### src/rtl/gps_bridge_pkg.sv
// Shared definitions for the GPS-to-MCU SPI bridge.
//  - sched_state_t : sample scheduler states (sequential encoding)
//  - gps_sel_t     : bridge select codes for the i0/i1/q0/q1 sample bits
//  - DECIM_W       : width of the decimation ratio input
package gps_bridge_pkg;

    localparam int DECIM_W = 4;

    typedef enum logic [1:0] {
        ST_IDLE  = 2'd0,
        ST_ARMED = 2'd1,
        ST_REQ   = 2'd2,
        ST_XFER  = 2'd3
    } sched_state_t;

    typedef enum logic [1:0] {
        SEL_I0 = 2'd0,
        SEL_I1 = 2'd1,
        SEL_Q0 = 2'd2,
        SEL_Q1 = 2'd3
    } gps_sel_t;

endpackage

### src/rtl/sync_2ff.sv
// Single-bit flop-chain synchroniser into the clk domain.
// Ports:
//   clk   - destination clock
//   rst_n - asynchronous active-low reset, clears the chain
//   d     - asynchronous input
//   q     - synchronised output (STAGES clocks of latency)
module sync_2ff #(
    parameter int STAGES = 2
) (
    input  logic clk,
    input  logic rst_n,
    input  logic d,
    output logic q
);

    logic [STAGES-1:0] r_sync;

    always_ff @(posedge clk or negedge rst_n) begin
        if (!rst_n) begin
            r_sync <= '0;
        end else begin
            r_sync[0] <= d;
            for (int i = 1; i < STAGES; i++) begin
                r_sync[i] <= r_sync[i-1];
            end
        end
    end

    assign q = r_sync[STAGES-1];

endmodule

### src/rtl/gps_sample_sched.sv
// GPS sample scheduler: synchronises the front-end sample clock and I/Q bits,
// decimates the sample stream, latches one sample and runs the DATAREADY
// handshake with the SPI bridge. Counts dropped samples and ack timeouts.
// Ports:
//   MCU_CLK_25_000 - sole clock, rising edge
//   RESET_N        - asynchronous active-low reset
//   GPS_CLK        - asynchronous front-end sample clock
//   GPS_I0/I1/Q0/Q1- asynchronous sample bits, valid around GPS_CLK rise
//   ENABLE         - run/stop for scheduling
//   DECIM          - forward 1 of every DECIM+1 sample edges
//   STAT_CLR       - one-cycle pulse clearing OVERRUN, ACK_ERR, OVR_CNT
//   BRIDGE_SS      - bridge slave select, low = transfer accepted
//   DATAREADY      - request to the bridge
//   S_I0/I1/Q0/Q1  - latched sample, held for the whole transfer
//   OVERRUN        - sticky, a forwarded sample was dropped
//   ACK_ERR        - sticky, DATAREADY timed out
//   OVR_CNT        - saturating dropped-sample count
module gps_sample_sched
    import gps_bridge_pkg::*;
#(
    parameter int SYNC_STAGES = 2,
    parameter int XFER_CYCLES = 5,
    parameter int ACK_TIMEOUT = 8,
    parameter int OVR_W       = 8
) (
    input  logic               MCU_CLK_25_000,
    input  logic               RESET_N,
    input  logic               GPS_CLK,
    input  logic               GPS_I0,
    input  logic               GPS_I1,
    input  logic               GPS_Q0,
    input  logic               GPS_Q1,
    input  logic               ENABLE,
    input  logic [DECIM_W-1:0] DECIM,
    input  logic               STAT_CLR,
    input  logic               BRIDGE_SS,
    output logic               DATAREADY,
    output logic               S_I0,
    output logic               S_I1,
    output logic               S_Q0,
    output logic               S_Q1,
    output logic               OVERRUN,
    output logic               ACK_ERR,
    output logic [OVR_W-1:0]   OVR_CNT
);

    localparam int XW = $clog2(XFER_CYCLES + 1);
    localparam int TW = $clog2(ACK_TIMEOUT + 1);
    localparam logic [XW-1:0] XFER_LOAD = XW'(XFER_CYCLES - 1);
    localparam logic [TW-1:0] TO_LAST   = TW'(ACK_TIMEOUT - 1);

    // clock and data share the same sync depth so the sample lines up with the event
    logic       w_gclk_s;
    logic [3:0] w_iq_s;
    logic [4:0] w_sync_d;
    logic [4:0] w_sync_q;

    assign w_sync_d = {GPS_CLK, GPS_I0, GPS_I1, GPS_Q0, GPS_Q1};
    assign w_gclk_s = w_sync_q[4];
    assign w_iq_s   = w_sync_q[3:0];

    for (genvar g = 0; g < 5; g++) begin : g_sync
        sync_2ff #(.STAGES(SYNC_STAGES)) u_sync (
            .clk   (MCU_CLK_25_000),
            .rst_n (RESET_N),
            .d     (w_sync_d[g]),
            .q     (w_sync_q[g])
        );
    end

    sched_state_t       r_state, w_state_nxt;
    logic               r_gclk_d;
    logic [DECIM_W-1:0] r_dcnt, w_dcnt_nxt;
    logic [XW-1:0]      r_xcnt, w_xcnt_nxt;
    logic [TW-1:0]      r_tcnt, w_tcnt_nxt;
    logic               r_dr, w_dr_nxt;
    logic [3:0]         r_s, w_s_nxt;
    logic               r_ovr, w_ovr_nxt;
    logic               r_ackerr, w_ackerr_nxt;
    logic [OVR_W-1:0]   r_ovr_cnt, w_ovr_cnt_nxt;

    logic w_evt, w_fwd, w_drop;

    always_ff @(posedge MCU_CLK_25_000 or negedge RESET_N) begin
        if (!RESET_N) begin
            r_state   <= ST_IDLE;
            r_gclk_d  <= 1'b0;
            r_dcnt    <= '0;
            r_xcnt    <= '0;
            r_tcnt    <= '0;
            r_dr      <= 1'b0;
            r_s       <= '0;
            r_ovr     <= 1'b0;
            r_ackerr  <= 1'b0;
            r_ovr_cnt <= '0;
        end else begin
            r_state   <= w_state_nxt;
            r_gclk_d  <= w_gclk_s;
            r_dcnt    <= w_dcnt_nxt;
            r_xcnt    <= w_xcnt_nxt;
            r_tcnt    <= w_tcnt_nxt;
            r_dr      <= w_dr_nxt;
            r_s       <= w_s_nxt;
            r_ovr     <= w_ovr_nxt;
            r_ackerr  <= w_ackerr_nxt;
            r_ovr_cnt <= w_ovr_cnt_nxt;
        end
    end

    always_comb begin
        w_state_nxt   = r_state;
        w_dcnt_nxt    = r_dcnt;
        w_xcnt_nxt    = r_xcnt;
        w_tcnt_nxt    = r_tcnt;
        w_dr_nxt      = r_dr;
        w_s_nxt       = r_s;
        w_ovr_nxt     = STAT_CLR ? 1'b0 : r_ovr;
        w_ackerr_nxt  = STAT_CLR ? 1'b0 : r_ackerr;
        w_ovr_cnt_nxt = STAT_CLR ? '0 : r_ovr_cnt;

        w_evt  = w_gclk_s & ~r_gclk_d;
        // >= rather than == so a DECIM reduced below dcnt forwards the next event
        w_fwd  = w_evt && (r_state != ST_IDLE) && (r_dcnt >= DECIM);
        w_drop = w_fwd && ((r_state == ST_REQ) || (r_state == ST_XFER));

        if (w_evt && (r_state != ST_IDLE)) begin
            w_dcnt_nxt = w_fwd ? '0 : r_dcnt + 1'b1;
        end

        // clear is applied above, so a coincident drop still lands as a count of 1
        if (w_drop) begin
            w_ovr_nxt = 1'b1;
            if (w_ovr_cnt_nxt != '1) begin
                w_ovr_cnt_nxt = w_ovr_cnt_nxt + 1'b1;
            end
        end

        case (r_state)
            ST_IDLE: begin
                w_dr_nxt   = 1'b0;
                w_dcnt_nxt = '0;
                if (ENABLE) begin
                    w_state_nxt = ST_ARMED;
                end
            end
            ST_ARMED: begin
                if (w_fwd) begin
                    w_s_nxt     = w_iq_s;
                    w_dr_nxt    = 1'b1;
                    w_tcnt_nxt  = '0;
                    w_state_nxt = ST_REQ;
                end else if (!ENABLE) begin
                    w_state_nxt = ST_IDLE;
                end
            end
            ST_REQ: begin
                if (!BRIDGE_SS) begin
                    w_dr_nxt    = 1'b0;
                    w_xcnt_nxt  = XFER_LOAD;
                    w_state_nxt = ST_XFER;
                end else if (r_tcnt == TO_LAST) begin
                    w_dr_nxt     = 1'b0;
                    w_ackerr_nxt = 1'b1;
                    w_state_nxt  = ENABLE ? ST_ARMED : ST_IDLE;
                end else begin
                    w_tcnt_nxt = r_tcnt + 1'b1;
                end
            end
            ST_XFER: begin
                if (r_xcnt == '0) begin
                    w_state_nxt = ENABLE ? ST_ARMED : ST_IDLE;
                end else begin
                    w_xcnt_nxt = r_xcnt - 1'b1;
                end
            end
            default: begin
                w_dr_nxt    = 1'b0;
                w_state_nxt = ST_IDLE;
            end
        endcase
    end

    assign DATAREADY = r_dr;
    assign S_I0      = r_s[3];
    assign S_I1      = r_s[2];
    assign S_Q0      = r_s[1];
    assign S_Q1      = r_s[0];
    assign OVERRUN   = r_ovr;
    assign ACK_ERR   = r_ackerr;
    assign OVR_CNT   = r_ovr_cnt;

endmodule

### config.mk
export PLATFORM = ihp-sg13g2
export DESIGN_NAME = gps_sample_sched
export DESIGN_NICKNAME = d
export VERILOG_FILES = /design/src/rtl/gps_bridge_pkg.sv /design/src/rtl/sync_2ff.sv /design/src/rtl/gps_sample_sched.sv
export SDC_FILE = /design/constraint.sdc
export NUM_CORES = 1
export LEC_CHECK = 0
export BUFFER_PORTS_ARGS = -buffer_cell sg13g2_buf_2
export CAP_MARGIN = 25
export CELL_PAD_IN_SITES_DETAIL_PLACEMENT = 2
export CELL_PAD_IN_SITES_GLOBAL_PLACEMENT = 2
export CORE_MARGIN = 20
export CORE_UTILIZATION = 34
export CTS_CLUSTER_DIAMETER = 30
export CTS_CLUSTER_SIZE = 6
export DETAILED_ROUTE_END_ITERATION = 8
export PLACE_DENSITY = 0.77
export SLEW_MARGIN = 0
export SYNTH_ARGS = -nofsm -noshare
export SYNTH_HDL_FRONTEND = slang
export SYNTH_SLANG_ARGS = --single-unit
export TNS_END_PERCENT = 1
### constraint.sdc
create_clock -name MCU_CLK_25_000 -period 1.4 [get_ports MCU_CLK_25_000]
set_clock_uncertainty 0.2 [all_clocks]
set_input_delay 0 -clock MCU_CLK_25_000 [delete_from_list [all_inputs] [get_ports MCU_CLK_25_000]]
set_output_delay 0 -clock MCU_CLK_25_000 [all_outputs]
set_load 0.03 [all_outputs]
=== Word level (Yosys, flattened, before mapping) ===
Cells that the tools add are included.

* Bits in registers: 39
* Input port bits: 14
* Output and inout bits: 15
* Logic and storage cells: 84

* Add/sub/neg operators: 4
* $lt $le $gt $ge: 1
* Equality and inequality tests: 14
* Muxes and demuxes: 31
* Bitwise gates (word level): 2
* Reduce and logical (&&, ||, !) cells: 17

{| class="wikitable"
|+ Operator list
! cell !! count
|-
| 2-to-1 mux 4 bit || 6
|-
| 2-to-1 mux 8 bit || 3
|-
| 2-to-1 mux 2 bit || 6
|-
| inequality test 2 bit (second input constant) || 6
|-
| 2-to-1 mux 1 bit || 10
|-
| nonzero test 2 bit || 5
|-
| adder 4 x 1 -> 4 bit (second input constant) || 2
|-
| adder 8 x 1 -> 8 bit (second input constant) || 1
|-
| inequality test 8 bit (second input constant) || 1
|-
| case mux 2 bit (4 select lines) || 1
|-
| case mux 4 bit (2 select lines) || 1
|-
| AND reduction 4 bit || 2
|-
| 2-to-1 mux 3 bit || 2
|-
| case mux 3 bit (2 select lines) || 1
|-
| AND reduction 3 bit || 2
|-
| == test 2 bit (second input constant) || 2
|-
| == test 4 x 3 -> 1 bit (second input constant) || 1
|-
| greater-or-equal comparator 4 bit || 1
|-
| logical AND 1 bit || 3
|-
| logical NOT 3 bit || 1
|-
| inequality test 3 x 2 -> 1 bit (second input constant) || 1
|-
| inequality test 3 bit (second input constant) || 1
|-
| case mux 1 bit (3 select lines) || 1
|-
| nonzero test 3 bit || 1
|-
| 8 further kinds || 8
|}

=== Depth between registers and ports, before layout ===
Gate-level depths: netlist of run 1.

* Depth after elaboration: 7
* Gate-level depth with buffers: 6

=== Hierarchy ===
A second synthesis of run 1 with hierarchy kept.

* Cells, all modules: 192
* Area total of the unflattened synthesis: 3360.0 um^2

{| class="wikitable"
|+ By module, submodules not included
! module !! times used !! cells each !! area each (um^2) !! sequential area each (um^2)
|-
| gps_sample_sched || 1 || 182 || 2870.2 || 1420.7
|-
| sync_2ff || 5 || 2 || 98.0 || 98.0
|}

=== Least setup slack after synthesis of run 1 ===
OpenSTA, ideal clock, no wires.

* Path kind: flip-flop to flip-flop
* Start: register r_ovr_cnt[1] (netlist: OVR_CNT[1])
* End: register r_ovr_cnt[6] (netlist: OVR_CNT[6])
* Setup time: 0.118 ns
* Arrival: 1.082 ns
* Required time: 1.082 ns
* Path slack: 0.000 ns
* Stages on the path, launching flop included: 6
* Clock period less this slack: 1.400 ns
* Path through: dfrbpq_1 -> and3_1 -> nand4_1 -> a221oi_1 -> nand4_1 -> mux2_1

* Longest elaborated chain between the ends: 4
* Elaborated cells on any way between the ends: 5
* Classes of those cells: add/sub (1); eq/ne (1); mux (3)

{| class="wikitable"
|+ RTL lines
! element !! RTL line !! text
|-
| start: declaration || gps_sample_sched.sv:80 || <nowiki>logic [OVR_W-1:0] r_ovr_cnt, w_ovr_cnt_nxt;</nowiki>
|-
| start signal: assignment || gps_sample_sched.sv:106 || <nowiki>r_ovr_cnt <= w_ovr_cnt_nxt;</nowiki>
|-
| 2-to-1 mux 8 bit (*) || gps_sample_sched.sv:119 || <nowiki>w_ovr_cnt_nxt = STAT_CLR ? '0 : r_ovr_cnt;</nowiki>
|-
| adder 8 x 1 -> 8 bit / inequality test 8 bit (equally long branches) || gps_sample_sched.sv:134, gps_sample_sched.sv:133 ||
|-
| 2-to-1 mux 8 bit (*) || gps_sample_sched.sv:133 || <nowiki>if (w_ovr_cnt_nxt != '1) begin</nowiki>
|-
| 2-to-1 mux 8 bit (*) || gps_sample_sched.sv:131 || <nowiki>if (w_drop) begin</nowiki>
|-
| named net w_ovr_cnt_nxt[6] || gps_sample_sched.sv:80 ||
|}

The timed path passes the listed nets; every way through them passes the cells marked *.
A chain may end at the register's enable or synchronous reset.

=== Worst setup path after layout of run 1 ===
* Start: register r_dcnt[0]
* End: register r_ovr_cnt[4] (netlist: OVR_CNT[4])

* Longest elaborated chain between the ends: 4

{| class="wikitable"
|+ RTL lines
! element !! RTL line !! text
|-
| start: declaration || gps_sample_sched.sv:73 || <nowiki>logic [DECIM_W-1:0] r_dcnt, w_dcnt_nxt;</nowiki>
|-
| start signal: assignment || gps_sample_sched.sv:99 || <nowiki>r_dcnt <= w_dcnt_nxt;</nowiki>
|-
| greater-or-equal comparator 4 bit || gps_sample_sched.sv:123 || <nowiki>w_fwd = w_evt && (r_state != ST_IDLE) && (r_dcnt >= DECIM);</nowiki>
|-
| logical AND 1 bit || gps_sample_sched.sv:123 ||
|-
| logical AND 1 bit || gps_sample_sched.sv:124 || <nowiki>w_drop = w_fwd && ((r_state == ST_REQ) || (r_state == ST_XFER));</nowiki>
|-
| 2-to-1 mux 8 bit || gps_sample_sched.sv:131 ||
|-
| named net w_ovr_cnt_nxt[4] || gps_sample_sched.sv:80 ||
|}

The timed path passes the listed nets, and every way through them passes these cells.

==> flow_summary.yaml, run 1 <==
layout:
  fin_nets: 263
  area_growth_pct: 22.6
  antennaDiodeCount: 0
  fin_area_um2: 4000
  drive_above_1_share_pct: 17.7
sta:
  fin_crit_sh_pct: 97.0
  finalHoldViolations: 2
  worstMarginPinSlew_ns: 0.242
  maxSlewViolCount: 0
  setup_viol: 0
  max_freq_ghz: 0.736
  hold_slack_ns: -0.00193
  min_period_ns: 1.36
  rsz0062_at_grt: "true"
  drv_fanout: 0
  slew_headroom_pct: 90.3
setup_path:
  cp-start-kind: "flip-flop"
  path_class: "reg -> reg"
  cpMaxStageDelayCell: "a221oi_1"
  max_stage_delay_ns: 0.21
  critPathLaunch: "r_dcnt[0]"
  cp.required_ns: 1.29
  timing.critical_path.fanout_max: 4
  rrSetupSlack_ns: 0.04
  crit_arrival_ns: 1.25
  setup.worst_path.end_class: "flip-flop"
  worstPathCellList: "nand2b_1 -> a221oi_1 -> buf_2 -> a221oi_1 -> buf_1 -> nand2_1 -> a221oi_1"
  cp_common_cell: "a221oi_1"
  r2r-start: "r_dcnt[0]"
  path_buf_inv: 2
  cp_top_family: "compound AO/OA/AOI/OAI gates"
clock_network:
  cts-root-buf: "buf_4"
  cts_tree: "built"
  cts.clk_slew.worst_paths_ns: 0.04
  clk-insertion-delay-late_ns: 0.23
  clock_sinks: 39
  cts_max_level: 3
  clk_path_buf_depth: 2
  cts_buffers: 9
synth:
  ys_warn_count: 1
  syn-num-nets: 192
  yosysUniqueCellTypes: 27
  synth_top_area_share_pct: 58.5
  seq_area_frac_synth_pct: 58.5
  mappedNetlistArea_um2: 3270
  yosys.area.top_type: "dfrbpq_1"
  synth_most_common_cell: "dfrbpq_1"
  synth_common_cells: "dfrbpq_1 (39), o21ai_1 (18), nand2_1 (16)"
  syn_inst: 178
  yosys-top-cells-area: "dfrbpq_1 (59%), o21ai_1 (5.0%), mux2_1 (4.4%), nand2_1 (3.6%), nand2b_1 (2.8%)"
  ys_seq_elements: 39
  synthFlopType: "dfrbpq_1"
  synth_area_per_cell_um2: 18.3
die:
  die_w_um: 138
  io_pins: 29
  core_area_um2: 9210
  n_tap_cell: 0
  die-area_um2: 19000
  num_rows: 25
  dieHeight_um: 138
  initial_core_util_pct: 35.5
power:
  p_per_area_nw_per_um2: 701
  leakage_nw: 341
  ir_worst_vdd_v: 0.00569
  total_power_mw: 2.81
worst_hold_path:
  hp-start: "g_sync[3].u_sync.r_sync[0]"
  hold_path.class: "reg -> reg"
route:
  ant_nets: 0
  wl_mm: 6.44
  wire_per_inst_um: 26.0
  num_vias: 1491
  drtIter0Drc: 50
  via_per_inst: 6.01
  drtPass1Iterations: 4
  drc: 0
placement:
  portBuffers: 28
  place_hpwl_mm: 4.90
  placed_area_um2: 3670
  gp_congestion: 0.518
run:
  max_cap_violations: 0
global_route:
  grt_pass1_vias: 1696
  grt_overflow: 0
  antenna_found_initial: 0
  grt_pass1_wl_mm: 10.4
  grt_usage_pct: 4.87
  grt_max_degree: 9
outcome:
  outcome: "finished, violations left"
  violations: "negative hold slack"
==> worst paths after layout <==
path	to	depth (start not counted)
worst min-delay path	g_sync[3].u_sync.r_sync[1]	0
worst max register to register	OVR_CNT[4]	7
worst max-delay path	OVR_CNT[4]	7
worst min register to register	g_sync[3].u_sync.r_sync[1]	0
min in group asynchronous	g_sync[2].u_sync.r_sync[1]	2
max in group asynchronous	r_s[2]	3
==> state kept, by name, indices dropped and copies added (netlist names) <==
name and cells:
r_tcnt 4, r_gclk_d 1, DATAREADY 1, r_xcnt 3
OVERRUN 1, ACK_ERR 1, OVR_CNT 8, r_s 4
r_dcnt 4, g_sync.u_sync.r_sync 10, r_state 2
==> through the flow <==
step	TNS, ns	utilization (%)	worst slack (ns)	cells
5_1_grt	-0.0726	43.5	-0.0502	248
4_1_cts	0	43.3	0.0123	247
3_3_place_gp	0	39.9	0.0769	226
2_1_floorplan	0	-	0.000427	178
3_5_place_dp	0	39.9	0.0291	226
6_report	0	43.5	0.0414	248
==> cell usage in the layout (no fill, tap or decap), types with 6 or more instances in the layout <==
cell type / n
dfrbpq_1: 39
buf_2: 30
buf_1: 22
o21ai_1: 18
nand2_1: 16
inv_1: 13
dlygate4sd3_1: 11
nand2b_1: 10
nor2_1: 9
nand3_1: 9
a21oi_1: 9
buf_4: 9
mux2_1: 8
a21o_1: 7
and3_1: 6
nor3_1: 6
==> power breakdown <==
part           total [mW]  internal [mW]  switching (mW)
Clock               0.497          0.238           0.259
Combinational       0.492          0.219           0.273
Sequential           1.82           1.73          0.0830
Total                2.81           2.19           0.615
==> area by class of cell <==
| type | count | area (um2) |
|---|---|---|
| clock inverter | 1 | 5.44 |
| sequential | 39 | 1910 |
| fill | 601 | 5210 |
| inverter | 12 | 65.3 |
| clock buffer | 9 | 131 |
| multi-input combinational | 123 | 1260 |
| timing repair buffer | 64 | 635 |
==> worst register-to-register path, stage delays in order (launching register included) <==
cell and delay (ns):
dfrbpq_1 0.19, nand2b_1 0.09, a221oi_1 0.07, buf_2 0.11, a221oi_1 0.21, buf_1 0.15
nand2_1 0.06, a221oi_1 0.12
==> cells by family (layout without fill, tap and decap cells) <==
| group | Yosys count | in the layout | share of synthesized area [%] |
|---|---|---|---|
| simple gates | 75 | 75 | 21.1 |
| mux | 8 | 8 | 4.44 |
| buf+inv | 16 | 86 | 3.17 |
| xor+xnor | 1 | 1 | 0.444 |
| flops | 39 | 39 | 58.5 |
| compound gates | 39 | 39 | 12.3 |
==> metal layers <==
| layer | global-route usage (%) | vias to the layer above | routed length, um |
|---|---|---|---|
| Metal1 | - | 792 | - |
| Metal2 | 12.3 | 686 | 3530 |
| Metal3 | 7.71 | 13 | 2830 |
| Metal4 | 0 | 0 | 85 |
| Metal5 | 0 | - | 0 |
==> what timing repair did <==
item,in CTS,in global routing
setup endpoints to repair,0,15
hold endpoints to repair,28,0
hold buffers,11,0
setup buffers,0,1
resized for setup,0,1
No activity file was read; power rests on OpenSTA's default activity.
==> run 2: changes to the inputs <==
--- a/config.mk
+++ b/config.mk
@@ -18,5 +18,6 @@
 export SLEW_MARGIN = 0
 export SYNTH_ARGS = -nofsm -noshare
 export SYNTH_HDL_FRONTEND = slang
+export SYNTH_HIERARCHICAL = 1
 export SYNTH_SLANG_ARGS = --single-unit
 export TNS_END_PERCENT = 1
==> flow_summary.yaml, run 2 <==
layout:
  area_growth_pct: 25.6
  fin_nets: 282
  fillCellCount: 621
  multi_input_area_um2: 1340
  final_cells: 273
  utilization_pct: 45.2
  largest_reg_flops: 10
  final_cell_mix: "dfrbpq_1 (36), buf_2 (32), buf_1 (30)"
  drive_above_1_share_pct: 19.0
  regMostFlops: "g_sync.u_sync/r_sync"
  antennaDiodeCount: 0
  final_common_cell: "dfrbpq_1"
  fin_area_um2: 4220
  seqCellArea_um2: 1920
sta:
  rsz0062_at_grt: "true"
  max_freq_ghz: 0.717
  min_period_ns: 1.39
  slew_headroom_pct: 88.6
  setup_viol: 0
  fin_crit_sh_pct: 99.6
  hold_slack_ns: -0.00197
  maxSlewViolCount: 0
  worstMarginPinSlew_ns: 0.287
  drv_fanout: 0
  finalHoldViolations: 1
  setup_slack_ns: 0.00588
global_route:
  grt_overflow: 0
  grt_pass1_vias: 1736
  grt_usage_pct: 5.10
  grt_pass1_wl_mm: 11.1
  grt_max_degree: 9
  antenna_found_initial: 0
synth:
  yosys-top-cells-area: "dfrbpq_1 (57%), o21ai_1 (3.8%), nor2_1 (3.5%), mux2_1 (3.2%), nor2b_1 (3.2%)"
  synth_area_per_cell_um2: 17.5
  syn_inst: 192
  synthFlopType: "dfrbpq_1"
  ys_warn_count: 8
  synth_top_area_share_pct: 56.9
  syn-num-nets: 206
  synth_common_cells: "dfrbpq_1 (39), nor2_1 (16), inv_1 (15)"
  yosys.area.top_type: "dfrbpq_1"
  seq_area_frac_synth_pct: 56.9
  mappedNetlistArea_um2: 3360
  yosysUniqueCellTypes: 28
  ys_seq_elements: 39
  synth_most_common_cell: "dfrbpq_1"
clock_network:
  cts_tree: "built"
  cts_buffers: 9
  clk-insertion-delay-late_ns: 0.24
  clk_path_buf_depth: 2
  cts.clk_slew.worst_paths_ns: 0.04
  clock_sinks: 39
  cts_max_level: 3
  cts-root-buf: "buf_4"
route:
  via_per_inst: 5.84
  ant_nets: 0
  wl_mm: 7.05
  drtPass1Iterations: 4
  drc: 0
  wire_per_inst_um: 25.8
  num_vias: 1594
  drtIter0Drc: 39
placement:
  place_worst_setup_slack_ns: -0.0373
  gp_congestion: 0.494
  dp_cells: 238
  portBuffers: 28
  placed_area_um2: 3740
  place_hpwl_mm: 5.25
power:
  leakage_nw: 334
  ir_worst_vdd_v: 0.00486
  total_power_mw: 2.36
  p_per_area_nw_per_um2: 559
outcome:
  violations: "negative hold slack"
  outcome: "finished, violations left"
setup_path:
  cp-start-kind: "flip-flop"
  rrSetupSlack_ns: 0.006
  worstPathCellList: "nand2b_1 -> nand2_1 -> a21o_1 -> a22oi_1 -> nand4_1 -> buf_2 -> mux2_1"
  timing.critical_path.fanout_max: 5
  max_stage_delay_ns: 0.21
  crit_arrival_ns: 1.31
  cpMaxStageDelayCell: "dfrbpq_2"
  cp.required_ns: 1.31
  setup.worst_path.end_class: "flip-flop"
  path_class: "reg -> reg"
die:
  dieHeight_um: 139
  initial_core_util_pct: 36.0
  n_tap_cell: 0
  die_w_um: 139
  io_pins: 29
  die-area_um2: 19400
  num_rows: 25
  core_area_um2: 9340
worst_hold_path:
  hold_path.class: "reg -> reg"
run:
  max_cap_violations: 0
[run 2: cell count changes in the layout (fill, tap and decap cells not counted), sizes merged, moves of 2 or more]
cell,previous run,this run
buf,62,72
mux2,8,6
nor2b,8,13
inv,13,16
a22oi,1,6
o21ai,18,14
and4,1,3
dlygate4sd3,11,13
nor3,6,4
nand2,16,14
nand3,9,11
nor2,9,16
and3,6,2
[run 2: critical path: cells and delay by family (launching register included)]
kind / cells / cell delay, ns
muxes: 1 / 0.14
DFF: 1 / 0.21
buffers and inverters: 1 / 0.15
and+or+nand+nor: 3 / 0.34
AOI/OAI and AO/OA: 2 / 0.24
[run 2: cell type report]
class,count,share of cell area [%]
Multi-Input combinational cell,133,31.7
Clock buffer,15,4.13
Inverter,15,2.11
Clock inverter,1,0.129
Timing Repair Buffer,70,16.6
Sequential cell,39,45.4
[run 2: where the power goes]
group | switching, mW | internal, mW
registers | 0.0256 | 1.57
clock network | 0.287 | 0.286
logic | 0.102 | 0.0904
total | 0.415 | 1.95
[run 2: through the flow]
step / TNS (ns) / hold WS [ns]
2_1_floorplan: 0 / -0.168
3_3_place_gp: 0 / -0.109
3_5_place_dp: -0.158 / -0.108
4_1_cts: 0 / 0.000130
5_1_grt: -0.981 / 0.00494
6_report: 0 / -0.00197
[run 2: cells by family after synthesis]
kind of cell	share of synthesized area, %
compound gates	12.4
simple gates	23.3
xor+xnor	0.432
buf+inv	3.83
flops	56.9
mux	3.24
[run 2: repair_timing]
item / CTS / global route
setup buffers: 2 / 4
hold buffers: 13 / 0
hold endpoints to repair: 31 / 0
gates cloned: 0 / 0
pin swaps: 5 / 9
resized for setup: 5 / 7
setup endpoints to repair: 13 / 21
[run 2: path summary, 6_finish.rpt]
path	from	to	cells past startpoint
max in group asynchronous	RESET_N	r_dcnt[3]	3
max	r_dcnt[2]	r_s[1]	7
min	g_sync[1].u_sync/r_sync[0]	g_sync[1].u_sync/r_sync[1]	0
min reg2reg	g_sync[1].u_sync/r_sync[0]	g_sync[1].u_sync/r_sync[1]	0
max reg2reg	r_dcnt[2]	r_s[1]	7
min in group asynchronous	RESET_N	g_sync[1].u_sync/r_sync[0]	2
[run 2: per-layer routing]
layer | wire (um) | global-route usage, % | up-vias
Metal1 | - | - | 852
Metal2 | 4040 | 13.5 | 730
Metal3 | 2970 | 7.66 | 12
Metal4 | 47 | 0 | 0
Metal5 | 0 | 0 | -
